`src/rtl/bullet_pkg.sv`:
```
`timescale 1ns/1ps
`default_nettype none
//==============================================================================
// Package  : bullet_pkg
// Brief    : Shared constants, FSM encoding and requester IDs for bullet firing.
// Revision : 1.0  initial release
//==============================================================================
package bullet_pkg;

   localparam logic       DIR_UP   = 1'b1;
   localparam logic       DIR_DOWN = 1'b0;
   localparam logic [9:0] SPAWN_Y  = 10'd240;
   localparam logic [9:0] SCREEN_H = 10'd480;

   typedef enum logic [1:0] {
      IDLE    = 2'd0,
      ISSUE   = 2'd1,
      CONFIRM = 2'd2
   } fire_state_t;

   typedef enum logic {
      REQ_PLAYER = 1'b0,
      REQ_ENEMY  = 1'b1
   } req_id_t;

   function automatic logic req_dir(input req_id_t id);
      return (id == REQ_PLAYER) ? DIR_UP : DIR_DOWN;
   endfunction

endpackage
`default_nettype wire

```
`src/rtl/bullet_slot_picker.sv`:
```
`timescale 1ns/1ps
`default_nettype none
//==============================================================================
// Module   : bullet_slot_picker
// Brief    : Priority encoder returning the lowest-index free bullet slot.
// Revision : 1.0  initial release
//==============================================================================
module bullet_slot_picker #(
   parameter int NUM_SLOTS = 4,
   parameter int SEL_W     = $clog2(NUM_SLOTS)
) (
   input  logic [NUM_SLOTS-1:0] slot_in_use,
   output logic [SEL_W-1:0]     sel,
   output logic                 any_free
);

   logic [NUM_SLOTS-1:0] w_free;

   assign w_free   = ~slot_in_use;
   assign any_free = |w_free;

   // Scan downwards so the lowest free index is the last one written.
   always_comb begin
      sel = '0;
      for (int i = NUM_SLOTS - 1; i >= 0; i--) begin
         if (w_free[i]) begin
            sel = SEL_W'(i);
         end
      end
   end

endmodule
`default_nettype wire

```
`src/rtl/bullet_fire_scheduler.sv`:
```
`timescale 1ns/1ps
`default_nettype none
//==============================================================================
// Module   : bullet_fire_scheduler
// Brief    : Arbitrates player/enemy fire requests onto a shared bullet pool.
// Revision : 1.0  initial release
//==============================================================================
module bullet_fire_scheduler
   import bullet_pkg::*;
#(
   parameter int NUM_SLOTS       = 4,
   parameter int COOLDOWN_FRAMES = 8,
   parameter int CONFIRM_FRAMES  = 2
) (
   input  logic                 clk_60hz,
   input  logic                 reset,
   input  logic                 fire_player,
   input  logic                 fire_enemy,
   input  logic [9:0]           ship_x,
   input  logic [9:0]           enemy_x,
   input  logic [NUM_SLOTS-1:0] slot_in_use,
   output logic [NUM_SLOTS-1:0] start_bullet,
   output logic                 direction,
   output logic [9:0]           spawn_x,
   output logic                 grant_player,
   output logic                 grant_enemy,
   output logic                 spawn_fail,
   output logic [7:0]           shots_fired
);

   localparam int         SEL_W          = $clog2(NUM_SLOTS);
   localparam logic [7:0] C_COOLDOWN     = 8'(COOLDOWN_FRAMES);
   localparam logic [7:0] C_CONFIRM_LAST = 8'(CONFIRM_FRAMES - 1);

   fire_state_t          r_state;
   req_id_t              r_winner;
   req_id_t              r_rr_last;
   logic [SEL_W-1:0]     r_sel;
   logic [7:0]           r_wait;
   logic [7:0]           r_cool_player;
   logic [7:0]           r_cool_enemy;
   logic [NUM_SLOTS-1:0] r_start;
   logic                 r_direction;
   logic [9:0]           r_spawn_x;
   logic                 r_grant_player;
   logic                 r_grant_enemy;
   logic                 r_spawn_fail;
   logic [7:0]           r_shots;

   logic [SEL_W-1:0]     w_sel;
   logic                 w_any_free;
   logic                 w_player_ok;
   logic                 w_enemy_ok;
   req_id_t              w_winner;
   logic [NUM_SLOTS-1:0] w_onehot;

   bullet_slot_picker #(
      .NUM_SLOTS (NUM_SLOTS),
      .SEL_W     (SEL_W)
   ) u_picker (
      .slot_in_use (slot_in_use),
      .sel         (w_sel),
      .any_free    (w_any_free)
   );

   // A requester is ready on the frame its cooldown expires, so a held request
   // re-fires COOLDOWN_FRAMES+2 frames after its previous grant.
   assign w_player_ok = fire_player && (r_cool_player <= 8'd1);
   assign w_enemy_ok  = fire_enemy  && (r_cool_enemy  <= 8'd1);
   assign w_onehot    = NUM_SLOTS'(1) << w_sel;

   always_comb begin
      w_winner = REQ_PLAYER;
      if (w_player_ok && w_enemy_ok) begin
         w_winner = (r_rr_last == REQ_ENEMY) ? REQ_PLAYER : REQ_ENEMY;
      end else if (w_enemy_ok) begin
         w_winner = REQ_ENEMY;
      end
   end

   always_ff @(posedge clk_60hz) begin
      if (reset) begin
         r_state        <= IDLE;
         r_winner       <= REQ_PLAYER;
         r_rr_last      <= REQ_ENEMY;
         r_sel          <= '0;
         r_wait         <= '0;
         r_cool_player  <= '0;
         r_cool_enemy   <= '0;
         r_start        <= '0;
         r_direction    <= 1'b0;
         r_spawn_x      <= '0;
         r_grant_player <= 1'b0;
         r_grant_enemy  <= 1'b0;
         r_spawn_fail   <= 1'b0;
         r_shots        <= '0;
      end else begin
         r_start        <= '0;
         r_grant_player <= 1'b0;
         r_grant_enemy  <= 1'b0;
         r_spawn_fail   <= 1'b0;
         if (r_cool_player != 8'd0) r_cool_player <= r_cool_player - 8'd1;
         if (r_cool_enemy  != 8'd0) r_cool_enemy  <= r_cool_enemy  - 8'd1;

         case (r_state)
            IDLE: begin
               if ((w_player_ok || w_enemy_ok) && w_any_free) begin
                  r_winner    <= w_winner;
                  r_sel       <= w_sel;
                  r_start     <= w_onehot;
                  r_direction <= req_dir(w_winner);
                  r_spawn_x   <= (w_winner == REQ_PLAYER) ? ship_x : enemy_x;
                  r_state     <= ISSUE;
               end
            end
            ISSUE: begin
               r_wait  <= '0;
               r_state <= CONFIRM;
            end
            CONFIRM: begin
               if (slot_in_use[r_sel]) begin
                  if (r_winner == REQ_PLAYER) begin
                     r_grant_player <= 1'b1;
                     r_cool_player  <= C_COOLDOWN;
                  end else begin
                     r_grant_enemy <= 1'b1;
                     r_cool_enemy  <= C_COOLDOWN;
                  end
                  r_rr_last <= r_winner;
                  r_shots   <= r_shots + 8'd1;
                  r_state   <= IDLE;
               end else if (r_wait == C_CONFIRM_LAST) begin
                  r_spawn_fail <= 1'b1;
                  r_state      <= IDLE;
               end else begin
                  r_wait <= r_wait + 8'd1;
               end
            end
            default: r_state <= IDLE;
         endcase
      end
   end

   // Reset kills an in-flight start pulse in the frame it is raised.
   assign start_bullet = reset ? '0 : r_start;
   assign direction    = r_direction;
   assign spawn_x      = r_spawn_x;
   assign grant_player = r_grant_player;
   assign grant_enemy  = r_grant_enemy;
   assign spawn_fail   = r_spawn_fail;
   assign shots_fired  = r_shots;

endmodule
`default_nettype wire

```
`config.mk`:
```
export PLATFORM = asap7
export DESIGN_NAME = bullet_fire_scheduler
export DESIGN_NICKNAME = d
export VERILOG_FILES = /design/src/rtl/bullet_pkg.sv /design/src/rtl/bullet_slot_picker.sv /design/src/rtl/bullet_fire_scheduler.sv
export SDC_FILE = /design/constraint.sdc
export NUM_CORES = 1
export LEC_CHECK = 0
export BUFFER_PORTS_ARGS = -buffer_cell BUFx2_ASAP7_75t_R
export CAP_MARGIN = 20
export CORE_MARGIN = 1.2
export CORE_UTILIZATION = 35
export CORNER = BC
export CTS_BUF_LIST = BUFx4_ASAP7_75t_R BUFx8_ASAP7_75t_R
export CTS_CLUSTER_DIAMETER = 10
export DETAILED_ROUTE_END_ITERATION = 12
export PLACE_DENSITY = 0.6
export RECOVER_POWER = 100
export SLEW_MARGIN = 5
export SYNTH_ARGS = -nofsm -noshare
export SYNTH_HDL_FRONTEND = slang
export SYNTH_SLANG_ARGS = --single-unit
```
`constraint.sdc`:
```
# times in ps, capacitances in fF
create_clock -name clk_60hz -period 308 [get_ports clk_60hz]
set_clock_uncertainty 10 [all_clocks]
set_input_delay 61.6 -clock clk_60hz [delete_from_list [all_inputs] [get_ports clk_60hz]]
set_output_delay 61.6 -clock clk_60hz [all_outputs]
set_load 2 [all_outputs]
```
# Yosys cells after proc, flatten, opt, wreduce, memory -nomap -nowiden
# Cells that the tools add are included.
[word_totals]
reg_bits = 56
[op_classes]
addsub = 4
n_lt_le_gt_ge = 3
eq_ne = 7
n_shift = 1
muxes = 30
bitwise_logic = 5
n_reduce_logical = 17
[ops]
columns = ["op", "n"]
rows = [
  ["8-bit 2-to-1 mux", 10],
  ["8-bit by 1-bit adder with 8-bit output (second input constant)", 2],
  ["8-bit by 1-bit less-or-equal comparator with 1-bit output (second input constant)", 2],
  ["8-bit one-hot mux with 2 select lines", 1],
  ["8-bit nonzero test", 2],
  ["8-bit by 1-bit subtractor with 8-bit output (second input constant)", 2],
  ["2-bit 2-to-1 mux", 7],
  ["10-bit 2-to-1 mux", 1],
  ["3-bit OR reduction", 3],
  ["8-bit by 1-bit equality test with 1-bit output (second input constant)", 1],
  ["1-bit 2-to-1 mux", 8],
  ["2-bit inequality test (second input constant)", 3],
  ["2-bit one-hot mux with 3 select lines", 1],
  ["2-bit AND reduction", 3],
  ["1-bit logical AND", 4],
  ["4-bit 2-to-1 mux", 1],
  ["1-bit inverter", 4],
  ["4-bit inverter", 1],
  ["4-bit OR reduction", 1],
  ["1-bit by 2-bit left shift with 4-bit output (first input constant)", 1],
  ["2-bit by 3-bit < comparator with 1-bit output (second input constant)", 1],
  ["3-bit inequality test (second input constant)", 1],
  ["3-bit AND reduction", 1],
  ["1-bit binary-select mux with 2-bit select", 1],
  ["other kinds (5)", 5],
]

# Depth between registers and ports, before layout
# Gate-level depths: netlist of run 1.
[depth]
ltp_word = 6
depth_mapped = 8

# By module
# Synthesis of run 1 repeated with hierarchy kept, for this count alone.
[hier_totals]
hier_cells = 301
hier_area_um2 = 40.124
[modules_own_cells]
columns = ["mod", "instances", "cells_each", "area_per_inst_um2"]
rows = [
  ["bullet_fire_scheduler", 1, 294, 39.556],
  ["bullet_slot_picker", 1, 7, 0.569],
]

# Least setup slack after synthesis of run 1
# OpenSTA, ideal clock, no wires.
[synth_timing]
path_type = "input port to flip-flop"
from = "in slot_in_use[0]"
to = "reg r_sel[0]"
setup_time_ps = 15.2
arrival_ps = 186.9
setup_slack_ps = 95.9
cell_stages = 8
path_buffers = 3
path_cell_list = "BUFx6f > AND4x1 > OR3x1 > AO21x2 > BUFx12f > BUFx12f > NAND2x1 > AND3x2"
[synth_via]
elab_chain_cells = 4
word_cells_on_any_way = 5
cone_classes = "mux (1); bitwise (1); reduce/logical (3)"
[synth_rtl]
columns = ["element", "line_no", "text"]
rows = [
  ["start, declared", "bullet_fire_scheduler.sv:21", "input logic [NUM_SLOTS-1:0] slot_in_use,"],
  ["4-bit inverter (*)", "bullet_slot_picker.sv:19", "assign w_free = ~slot_in_use;"],
  ["4-bit OR reduction", "bullet_slot_picker.sv:20", "assign any_free = |w_free;"],
  ["1-bit logical AND", "bullet_fire_scheduler.sv:107", "if ((w_player_ok || w_enemy_ok) && w_any_free) begin"],
  ["2-bit AND reduction (no source line)", "--", ""],
  ["end signal, assigned", "bullet_fire_scheduler.sv:109", "r_sel <= w_sel;"],
  ["end, declared", "bullet_fire_scheduler.sv:38", "logic [SEL_W-1:0] r_sel;"],
]
# Mark *: on every way between the ends. The rest lies on a longest branch, timed or not.
# A chain may end at the register's enable or synchronous reset.

# Final worst setup path of run 1
[layout_timing]
from = "reg r_cool_player[4]"
to = "reg r_start[2]"
[layout_via]
elab_chain_cells = 6
[layout_rtl]
columns = ["element", "line_no", "text"]
rows = [
  ["start, declared", "bullet_fire_scheduler.sv:40", "logic [7:0] r_cool_player;"],
  ["start signal, assigned", "bullet_fire_scheduler.sv:102", "if (r_cool_player != 8'd0) r_cool_player <= r_cool_player - 8'd1;"],
  ["8-bit by 1-bit less-or-equal comparator with 1-bit output", "bullet_fire_scheduler.sv:68", "assign w_player_ok = fire_player && (r_cool_player <= 8'd1);"],
  ["1-bit logical AND", "bullet_fire_scheduler.sv:68", ""],
  ["1-bit logical OR", "bullet_fire_scheduler.sv:107", ""],
  ["1-bit logical AND", "bullet_fire_scheduler.sv:107", ""],
  ["1-bit inverter (no source line)", "--", ""],
  ["3-bit OR reduction (no source line)", "--", ""],
  ["end signal, assigned", "bullet_fire_scheduler.sv:110", "r_start <= w_onehot;"],
  ["end, declared", "bullet_fire_scheduler.sv:42", "logic [NUM_SLOTS-1:0] r_start;"],
]
# Every way passes these cells.

==> results.sh, run 1 <==
export IMPL_place_hpwl_um=564.8
export IMPL_hold_class="input pin to register"
export IMPL_cts_sinks=56
export IMPL_layout_worst_path_cycle_share_pct=80.78
export IMPL_synth_cell_types=35
export IMPL_portBuffers=53
export IMPL_grt_pass1_wl_um=1178
export IMPL_cts_resized=0
export IMPL_yosysSeqAreaShare_pct=40.39
export IMPL_setup_viol=0
export IMPL_grt_pass1_vias=2650
export IMPL_power_leakage_nw=27.19
export IMPL_finalHoldViolations=0
export IMPL_dieArea_um2=172.8
export IMPL_slew_viol_final=0
export IMPL_m4_length_um=37
export IMPL_peakVddDrop_mv=6.538
export IMPL_max_freq_ghz=4.019
export IMPL_cts_root_buffer="BUFx4"
export IMPL_cts_buffers=5
export IMPL_powerDensity_nw_per_um2=26260
export IMPL_synthTopCellsByArea="DFFHQNx1, NAND2x1, OA211x2"
export IMPL_globalRouteOverflowTotal=0
export IMPL_final_antenna_net_count=0
export IMPL_arrival_ps=276
export IMPL_yosysMostFrequentCell="DFFHQNx1"
export IMPL_yosysWarnings=1
export IMPL_async_reset_ff_share_pct=0
export IMPL_worst_setup_path_type="register to register"
export IMPL_crit_path_start_kind="register"
export IMPL_die_y_um=13.15
export IMPL_final_setup_tns_ps=0
export IMPL_slew_headroom_pct=47.09
export IMPL_yosysTopAreaCell="DFFHQNx1"
export IMPL_period_minus_slack_ps=248.8
export IMPL_total_power_mw=1.212
export IMPL_crit_required_ps=335
export IMPL_end_kind="register"
export IMPL_synth_compound_area_share_pct=22.79
export IMPL_tightest_slew_ps=169.3
export IMPL_cts_tree="built"
export IMPL_status="completed"
export IMPL_synth_avg_cell_area_um2=0.1330
export IMPL_p_seq_share_pct=39.3
export IMPL_final_cells=435
export IMPL_n_antenna_cell=0
export IMPL_insertion_delay_ps=46
export IMPL_wl_m2_um=281
export IMPL_wl_per_cell_um=1.674
export IMPL_die_w_um=13.15
export IMPL_coreArea_um2=112.6
export IMPL_synthSimpleGateAreaFrac_pct=26.00
export IMPL_wl_m3_um=365
export IMPL_first_pass_iters=4
export IMPL_pwr_share_comb_pct=48.2
export IMPL_dp_slack_ps=62.02
export IMPL_p_clk_share_pct=12.5
export IMPL_fin_ws_ps=59.20
export IMPL_area_growth_pct=14.17
export IMPL_drtIter0Drc=77
export IMPL_grt_usage_pct=5.132
export IMPL_postCtsSetupBuffers=0
export IMPL_place_inst=427
export IMPL_start_util_pct=35.91
export IMPL_finalWirelength_um=728
export IMPL_ctsHtreeMaxLevel=2
export IMPL_synth_comb_area_leader="simple AND/OR/NAND/NOR gates"
export IMPL_path_max_fanout=27
export IMPL_synth_fp_nets=332
export IMPL_syn_area_um2=40.43
export IMPL_nets=384
export IMPL_p_int_uw=765.6
export IMPL_synth_xor_area_share_pct=3.246
export IMPL_switching_share_pct=36.83
export IMPL_synthAdderAreaFrac_pct=0
export IMPL_grt_start_max_net_pins=28
export IMPL_drv_cap=0
export IMPL_clkTransAtPathRegs_ps=24
export IMPL_vias=2749
export IMPL_drc=0
export IMPL_layout_drive_gt1_share_pct=36.69
export IMPL_p_switching_uw=446.5
export IMPL_synth_top_area_share_pct=40.39
export IMPL_clock_path_buffers=2
export IMPL_ctsHoldBuffers=0
export IMPL_viasPerCell=6.320
export IMPL_synth_seq_cells=56
export IMPL_ios=54
export IMPL_num_rows=39
export IMPL_synth_common_cells="DFFHQNx1, INVx1, NAND2x1"
export IMPL_final_core_util_pct=41.00
export IMPL_rsz0062_at_grt="false"
export IMPL_gp_congestion=0.5302
export IMPL_syn_inst=304
export IMPL_synth_ff_type="DFFHQNx1"
[registers in the layout, indices dropped and copies added, names as in the netlist]
signal	flops
r_winner	1
r_start	4
r_state	2
shots_fired	8
r_wait	8
r_cool_player	8
r_sel	2
spawn_fail	1
r_cool_enemy	8
direction	1
r_rr_last	1
spawn_x	10
grant_player	1
grant_enemy	1
[logic make-up after synthesis]
logic type | after synthesis
compound gates | 80
buf+inv | 51
xor+xnor | 8
flops | 56
simple gates | 109
[power by group through the flow]
stage	Sequential [mW]	Clock, mW	Combinational (mW)
floorplan	0.483	0	0.549
global placement	0.490	0	0.577
detailed placement	0.490	0	0.579
CTS	0.478	0.154	0.582
global route	0.483	0.162	0.615
finish	0.477	0.151	0.584
[cells in the final DEF (no fill, tap or decap), types with 3 or more instances in the layout]
cell type | netlist | final
DFFHQNx1 | 56 | 56
BUFx2 | 5 | 53
INVx1 | 39 | 40
NAND2x1 | 24 | 24
OA211x2 | 18 | 18
AO21x1 | 16 | 17
OA21x2 | 17 | 17
NOR2x1 | 14 | 14
AND3x1 | 14 | 14
OR3x1 | 13 | 13
AOI21x1 | 12 | 12
AND2x2 | 11 | 11
AND4x1 | 8 | 9
OAI21x1 | 8 | 8
OR4x1 | 5 | 6
XNOR2x2 | 6 | 6
BUFx4 | 0 | 5
AOI211x1 | 4 | 4
AO211x2 | 3 | 3
NOR2x2 | 3 | 3
AND3x2 | 3 | 3
OR2x2 | 3 | 3
OR5x1 | 3 | 3
BUFx3 | 3 | 3
[final timing paths]
kind	slack, ps	startpoint	end	depth (start not counted)
worst max-delay path	59	r_cool_player[4]	r_start[2]	5
worst min-delay path	20	slot_in_use[1]	r_start[2]	2
worst max register to register	59	r_cool_player[4]	r_start[2]	5
worst min register to register	28	r_winner	grant_enemy	1
[metal layers]
metal,track usage (%),share of wire [%],vias up
M7,0,0,-
M6,0,0,0
M5,2.502,6.0,0
M4,1.441,5.1,50
M3,10.33,50,129
M2,10.71,39,1422
M1,-,-,1148
[critical path: stages (launching register included)]
cell	delay, ps
DFFHQNx1	50
AND4x1	36
NAND2x1	9
AO21x1	74
NOR2x2	26
AND4x2	28
[metrics by stage]
stage / instance area (um2) / hold slack [ps]
after floorplan: 40.43 / 25.72
after global placement: 45.53 / 27.53
after detailed placement: 45.53 / 27.28
after CTS: 46.39 / 19.03
after global routing: 46.16 / 18.62
final: 46.16 / 20.30
[cell type report]
class | count | area (um2)
Fill cell | 577 | 66.43
Inverter | 40 | 1.750
Sequential cell | 56 | 16.33
Clock buffer | 6 | 0.6853
Timing Repair Buffer | 56 | 4.126
Multi-Input combinational cell | 197 | 20.82
Clock inverter | 2 | 0.1750
Tap cell | 78 | 2.274
Power figures use the tool's default switching activity.
==> run 2: changes to the inputs <==
clock period = 240 ps   (was 308 ps; I/O delays follow)
==> run 2 against run 1 <==
Net effect: via count fell by 1.6%; cell count rose by 0.69%; fmax rose by 11%; non-clock buffer count rose by 3; design area rose by 0.51%; combinational power rose by 29%; count of clock-buffer cells in the layout did not move; critical path type unchanged.
==> results.sh, run 2 (same netlist as run 1, synthesis figures left out) <==
export IMPL_status="completed"
export IMPL_period_minus_slack_ps=223.4
export IMPL_die_w_um=13.15
export IMPL_cts_sinks=56
export IMPL_crit_required_ps=267
export IMPL_dieArea_um2=172.8
export IMPL_nets=387
export IMPL_first_pass_iters=3
export IMPL_num_rows=39
export IMPL_worst_setup_path_type="register to register"
export IMPL_slew_viol_final=0
export IMPL_grt_usage_pct=5.019
export IMPL_layout_worst_path_cycle_share_pct=93.09
export IMPL_cts_resized=0
export IMPL_largest_reg_flops=10
export IMPL_placedInstanceArea_um2=45.91
export IMPL_powerDensity_nw_per_um2=33150
export IMPL_seqCellArea_um2=16.33
export IMPL_crit_path_start_kind="register"
export IMPL_rsz0062_at_grt="false"
export IMPL_place_hpwl_um=566
export IMPL_slowest_stage="DFFHQNx1"
export IMPL_tightest_slew_ps=67.99
export IMPL_globalRouteOverflowTotal=0
export IMPL_fin_ws_ps=16.58
export IMPL_clock_path_buffers=2
export IMPL_max_freq_ghz=4.476
export IMPL_final_area_um2=46.39
export IMPL_grt_pass1_wl_um=1175
export IMPL_coreArea_um2=112.6
export IMPL_vias=2705
export IMPL_setup_viol=0
export IMPL_drv_cap=0
export IMPL_ctsHtreeMaxLevel=2
export IMPL_ctsHoldBuffers=0
export IMPL_grt_start_max_net_pins=22
export IMPL_cts_root_buffer="BUFx4"
export IMPL_n_antenna_cell=0
export IMPL_final_common_cell="DFFHQNx1"
export IMPL_final_setup_tns_ps=0
export IMPL_finalWirelength_um=718
export IMPL_arrival_ps=250
export IMPL_total_power_mw=1.538
export IMPL_slowest_delay_ps=49
export IMPL_final_core_util_pct=41.21
export IMPL_finalHoldViolations=0
export IMPL_postCtsSetupBuffers=0
export IMPL_crit_chain="INVx1 > AOI211x1 > OR4x1 > OA211x2 > NOR2x2"
export IMPL_final_antenna_net_count=0
export IMPL_die_y_um=13.15
export IMPL_start_util_pct=35.91
export IMPL_insertion_delay_ps=45
export IMPL_peakVddDrop_mv=8.912
export IMPL_dp_slack_ps=19.50
export IMPL_drc=0
export IMPL_drtIter0Drc=29
export IMPL_cts_tree="built"
export IMPL_path_max_fanout=7
export IMPL_hold_class="input pin to register"
export IMPL_portBuffers=53
export IMPL_m2_usage_pct=10.70
export IMPL_viasPerCell=6.176
export IMPL_mostFrequentLayoutCells="DFFHQNx1, BUFx2, INVx1"
export IMPL_layout_drive_gt1_share_pct=37.22
export IMPL_clkTransAtPathRegs_ps=24
export IMPL_grt_pass1_vias=2671
export IMPL_fillers=578
export IMPL_slew_headroom_pct=78.75
export IMPL_wl_per_cell_um=1.639
export IMPL_area_growth_pct=14.75
export IMPL_multiInputGateArea_um2=20.82
export IMPL_m4_usage_pct=1.351
export IMPL_power_leakage_nw=27.40
export IMPL_reg2reg_slack_ps=17
export IMPL_ios=54
export IMPL_grt_busiest_layer="M2"
export IMPL_end_kind="register"
export IMPL_cts_buffers=5
export IMPL_use_m3_pct=10.27
export IMPL_gp_congestion=0.5248
[run 2: per-layer routing]
metal | routed length, um | vias up
M5 | 38 | 0
M2 | 289 | 1399
M1 | - | 1154
M7 | 0 | -
M3 | 357 | 102
M6 | 0 | 0
M4 | 32 | 50
[run 2: per-stage QoR]
| step | hold slack (ps) | instances |
|---|---|---|
| final | 7.103 | 438 |
| after global routing | 4.306 | 438 |
| after CTS | 6.115 | 438 |
| after detailed placement | 28.91 | 430 |
| after global placement | 27.81 | 430 |
| after floorplan | 25.72 | 304 |
[run 2: final cells by class]
cell class	instances	share of cell area, %
Timing Repair Buffer	59	9.648
Inverter	40	3.771
Tap cell	78	4.903
Clock buffer	6	1.320
Sequential cell	56	35.20
Clock inverter	2	0.2828
Multi-Input combinational cell	197	44.88
[run 2: worst max-delay path: cells and delay by family (launching register included)]
| family | cells | cell delay [ps] |
|---|---|---|
| buffers and inverters | 1 | 23 |
| flip-flops | 1 | 49 |
| AND/OR/NAND/NOR | 2 | 54 |
| AO/OA/AOI/OAI | 2 | 76 |
[run 2: where the power goes]
part	leakage, nW	switching, mW	internal, mW
Combinational	17.8	0.371	0.380
Sequential	9.11	0.0873	0.525
Clock	0.538	0.110	0.0640
Total	27.4	0.569	0.969
[run 2: path summary, 6_finish.rpt]
check / start / end / cells after the start
worst min register to register: r_winner / grant_enemy / 1
worst max-delay path: r_sel[1] / r_cool_enemy[3] / 5
worst min-delay path: slot_in_use[1] / r_start[2] / 2
worst max register to register: r_sel[1] / r_cool_enemy[3] / 5
==> run 3: changes to the inputs <==
BUFFER_PORTS_ARGS = -buffer_cell BUFx4_ASAP7_75t_R   (was -buffer_cell BUFx2_ASAP7_75t_R)
GPL_ROUTABILITY_DRIVEN = 0   (was default)
GPL_TIMING_DRIVEN = 0   (was default)
==> run 3 against run 2 <==
Net effect: sequential power barely moved; worst setup slack got worse by 8.1 ps; non-clock buffer count up 4; global-route usage is 0.26 points higher; register-to-register slack gained 4 ps; wire length increased by 3.8%; power rose by 2.6%; highest routed layer unchanged; cell count rose by 0.91%; design area grew 3.7%; first-iteration DRC count grew to 3.5 times the previous value; count of clock-buffer cells in the layout unchanged; sequential cell count is the same; critical endpoint is now start_bullet[1].
==> results.sh, run 3 (same netlist as run 1, synthesis figures left out) <==
export IMPL_coreArea_um2=112.6
export IMPL_drtIter0Drc=101
export IMPL_hold_end="r_start[1]"
export IMPL_ctsHtreeMaxLevel=2
export IMPL_finalWirelength_um=745
export IMPL_reg2regPathDepth=5
export IMPL_portBuffers=52
export IMPL_arrival_ps=174
export IMPL_grt_pass1_wl_um=1232
export IMPL_max_freq_ghz=4.319
export IMPL_highest_layer="M5"
export IMPL_layout_worst_path_cycle_share_pct=96.47
export IMPL_first_pass_iters=2
export IMPL_largest_reg_flops=10
export IMPL_power_leakage_nw=29.27
export IMPL_tightest_slew_ps=58.69
export IMPL_clock_path_buffers=2
export IMPL_viasPerCell=6.357
export IMPL_final_common_cell="BUFx4"
export IMPL_hold_class="input pin to register"
export IMPL_final_antenna_net_count=0
export IMPL_grt_pass1_vias=2742
export IMPL_dieArea_um2=172.8
export IMPL_powerDensity_nw_per_um2=32810
export IMPL_ios=54
export IMPL_hold_depth=2
export IMPL_cts_resized=0
export IMPL_crit_path_start_kind="input pin"
export IMPL_start_util_pct=35.91
export IMPL_globalRouteOverflowTotal=0
export IMPL_postCtsSetupBuffers=0
export IMPL_wl_m3_um=377
export IMPL_final_setup_tns_ps=0
export IMPL_die_w_um=13.15
export IMPL_cts_buffers=5
export IMPL_finalHoldViolations=0
export IMPL_setup_viol=0
export IMPL_drv_cap=0
export IMPL_period_minus_slack_ps=231.5
export IMPL_mostFrequentLayoutCells="BUFx4, DFFHQNx1, INVx1"
export IMPL_end_kind="primary output"
export IMPL_area_growth_pct=18.97
export IMPL_grt_start_max_net_pins=17
export IMPL_n_antenna_cell=0
export IMPL_path_max_fanout=10
export IMPL_cts_root_buffer="BUFx4"
export IMPL_crit_required_ps=182
export IMPL_die_y_um=13.15
export IMPL_grt_usage_pct=5.282
export IMPL_slew_headroom_pct=81.66
export IMPL_ctsHoldBuffers=0
export IMPL_rr_endpoint="r_cool_enemy[3]"
export IMPL_fillers=569
export IMPL_holdWs_ps=2.810
export IMPL_holdCritStartpoint="slot_in_use[0]"
export IMPL_drc=0
export IMPL_slew_viol_final=0
export IMPL_rsz0062_at_grt="false"
export IMPL_cts_tree="built"
export IMPL_place_hpwl_um=583.8
export IMPL_nets=391
export IMPL_cts_sinks=56
export IMPL_peakVddDrop_mv=9.307
export IMPL_m4_length_um=33
export IMPL_insertion_delay_ps=45
export IMPL_layout_drive_gt1_share_pct=37.64
export IMPL_r2r_start="r_sel[1]"
export IMPL_worst_setup_path_type="input pin to primary output"
export IMPL_clkTransAtPathRegs_ps=23
export IMPL_vias=2810
export IMPL_wl_m2_um=292
export IMPL_status="completed"
export IMPL_wl_per_cell_um=1.686
export IMPL_reg2reg_slack_ps=20
export IMPL_num_rows=39
run 3: critical path, stage by stage:
cell and delay [ps]:
BUFx4 18, BUFx2 28, BUFx2 38, NOR2x1 12, BUFx4 21
run 3: area by class of cell:
class	count	area (um2)	area share [%]
inverters	40	1.750	3.637
multi-input cells	197	20.76	43.16
flip-flops and latches	56	16.33	33.95
plain buffers	11	0.8748	1.819
clock buffers	6	0.6853	1.425
repair buffers	52	5.307	11.03
well taps	78	2.274	4.729
clock inverters	2	0.1166	0.2425
run 3: metrics by stage:
step | instances | utilization [%] | total power [mW] | setup WS (ps) | instance area (um2)
6_report | 442 | 42.72 | 1.578 | 8.482 | 48.10
5_1_grt | 442 | 42.72 | 1.642 | 2.775 | 48.10
4_1_cts | 442 | 43.36 | 1.646 | 7.843 | 48.81
3_5_place_dp | 434 | 42.64 | 1.473 | 7.780 | 48.01
3_3_place_gp | 434 | 42.64 | 1.469 | 8.350 | 48.01
2_1_floorplan | 304 | - | 1.324 | 41.52 | 40.43
run 3: where the power goes:
group          total (mW)  internal [mW]  switching (mW)
logic               0.782          0.410           0.372
registers           0.613          0.525          0.0880
clock network       0.184         0.0721           0.112
total                1.58           1.01           0.571
run 3: metal layers:
layer  GRT usage (%)  up-vias
M7                 0        -
M4             1.508       48
M6                 0        0
M2             11.22     1483
M3             10.80      117
M5             2.108        0
M1                 -     1162
run 3: worst max-delay path by stage:
stage	depth (start not counted)	to	slack, ps	from
floorplan	8	r_sel[0]	42	slot_in_use[0]
CTS	5	start_bullet[1]	8	reset
finish	5	start_bullet[1]	8	reset
detailed placement	5	start_bullet[1]	8	reset
global placement	5	start_bullet[3]	8	reset
global route	5	start_bullet[1]	3	reset
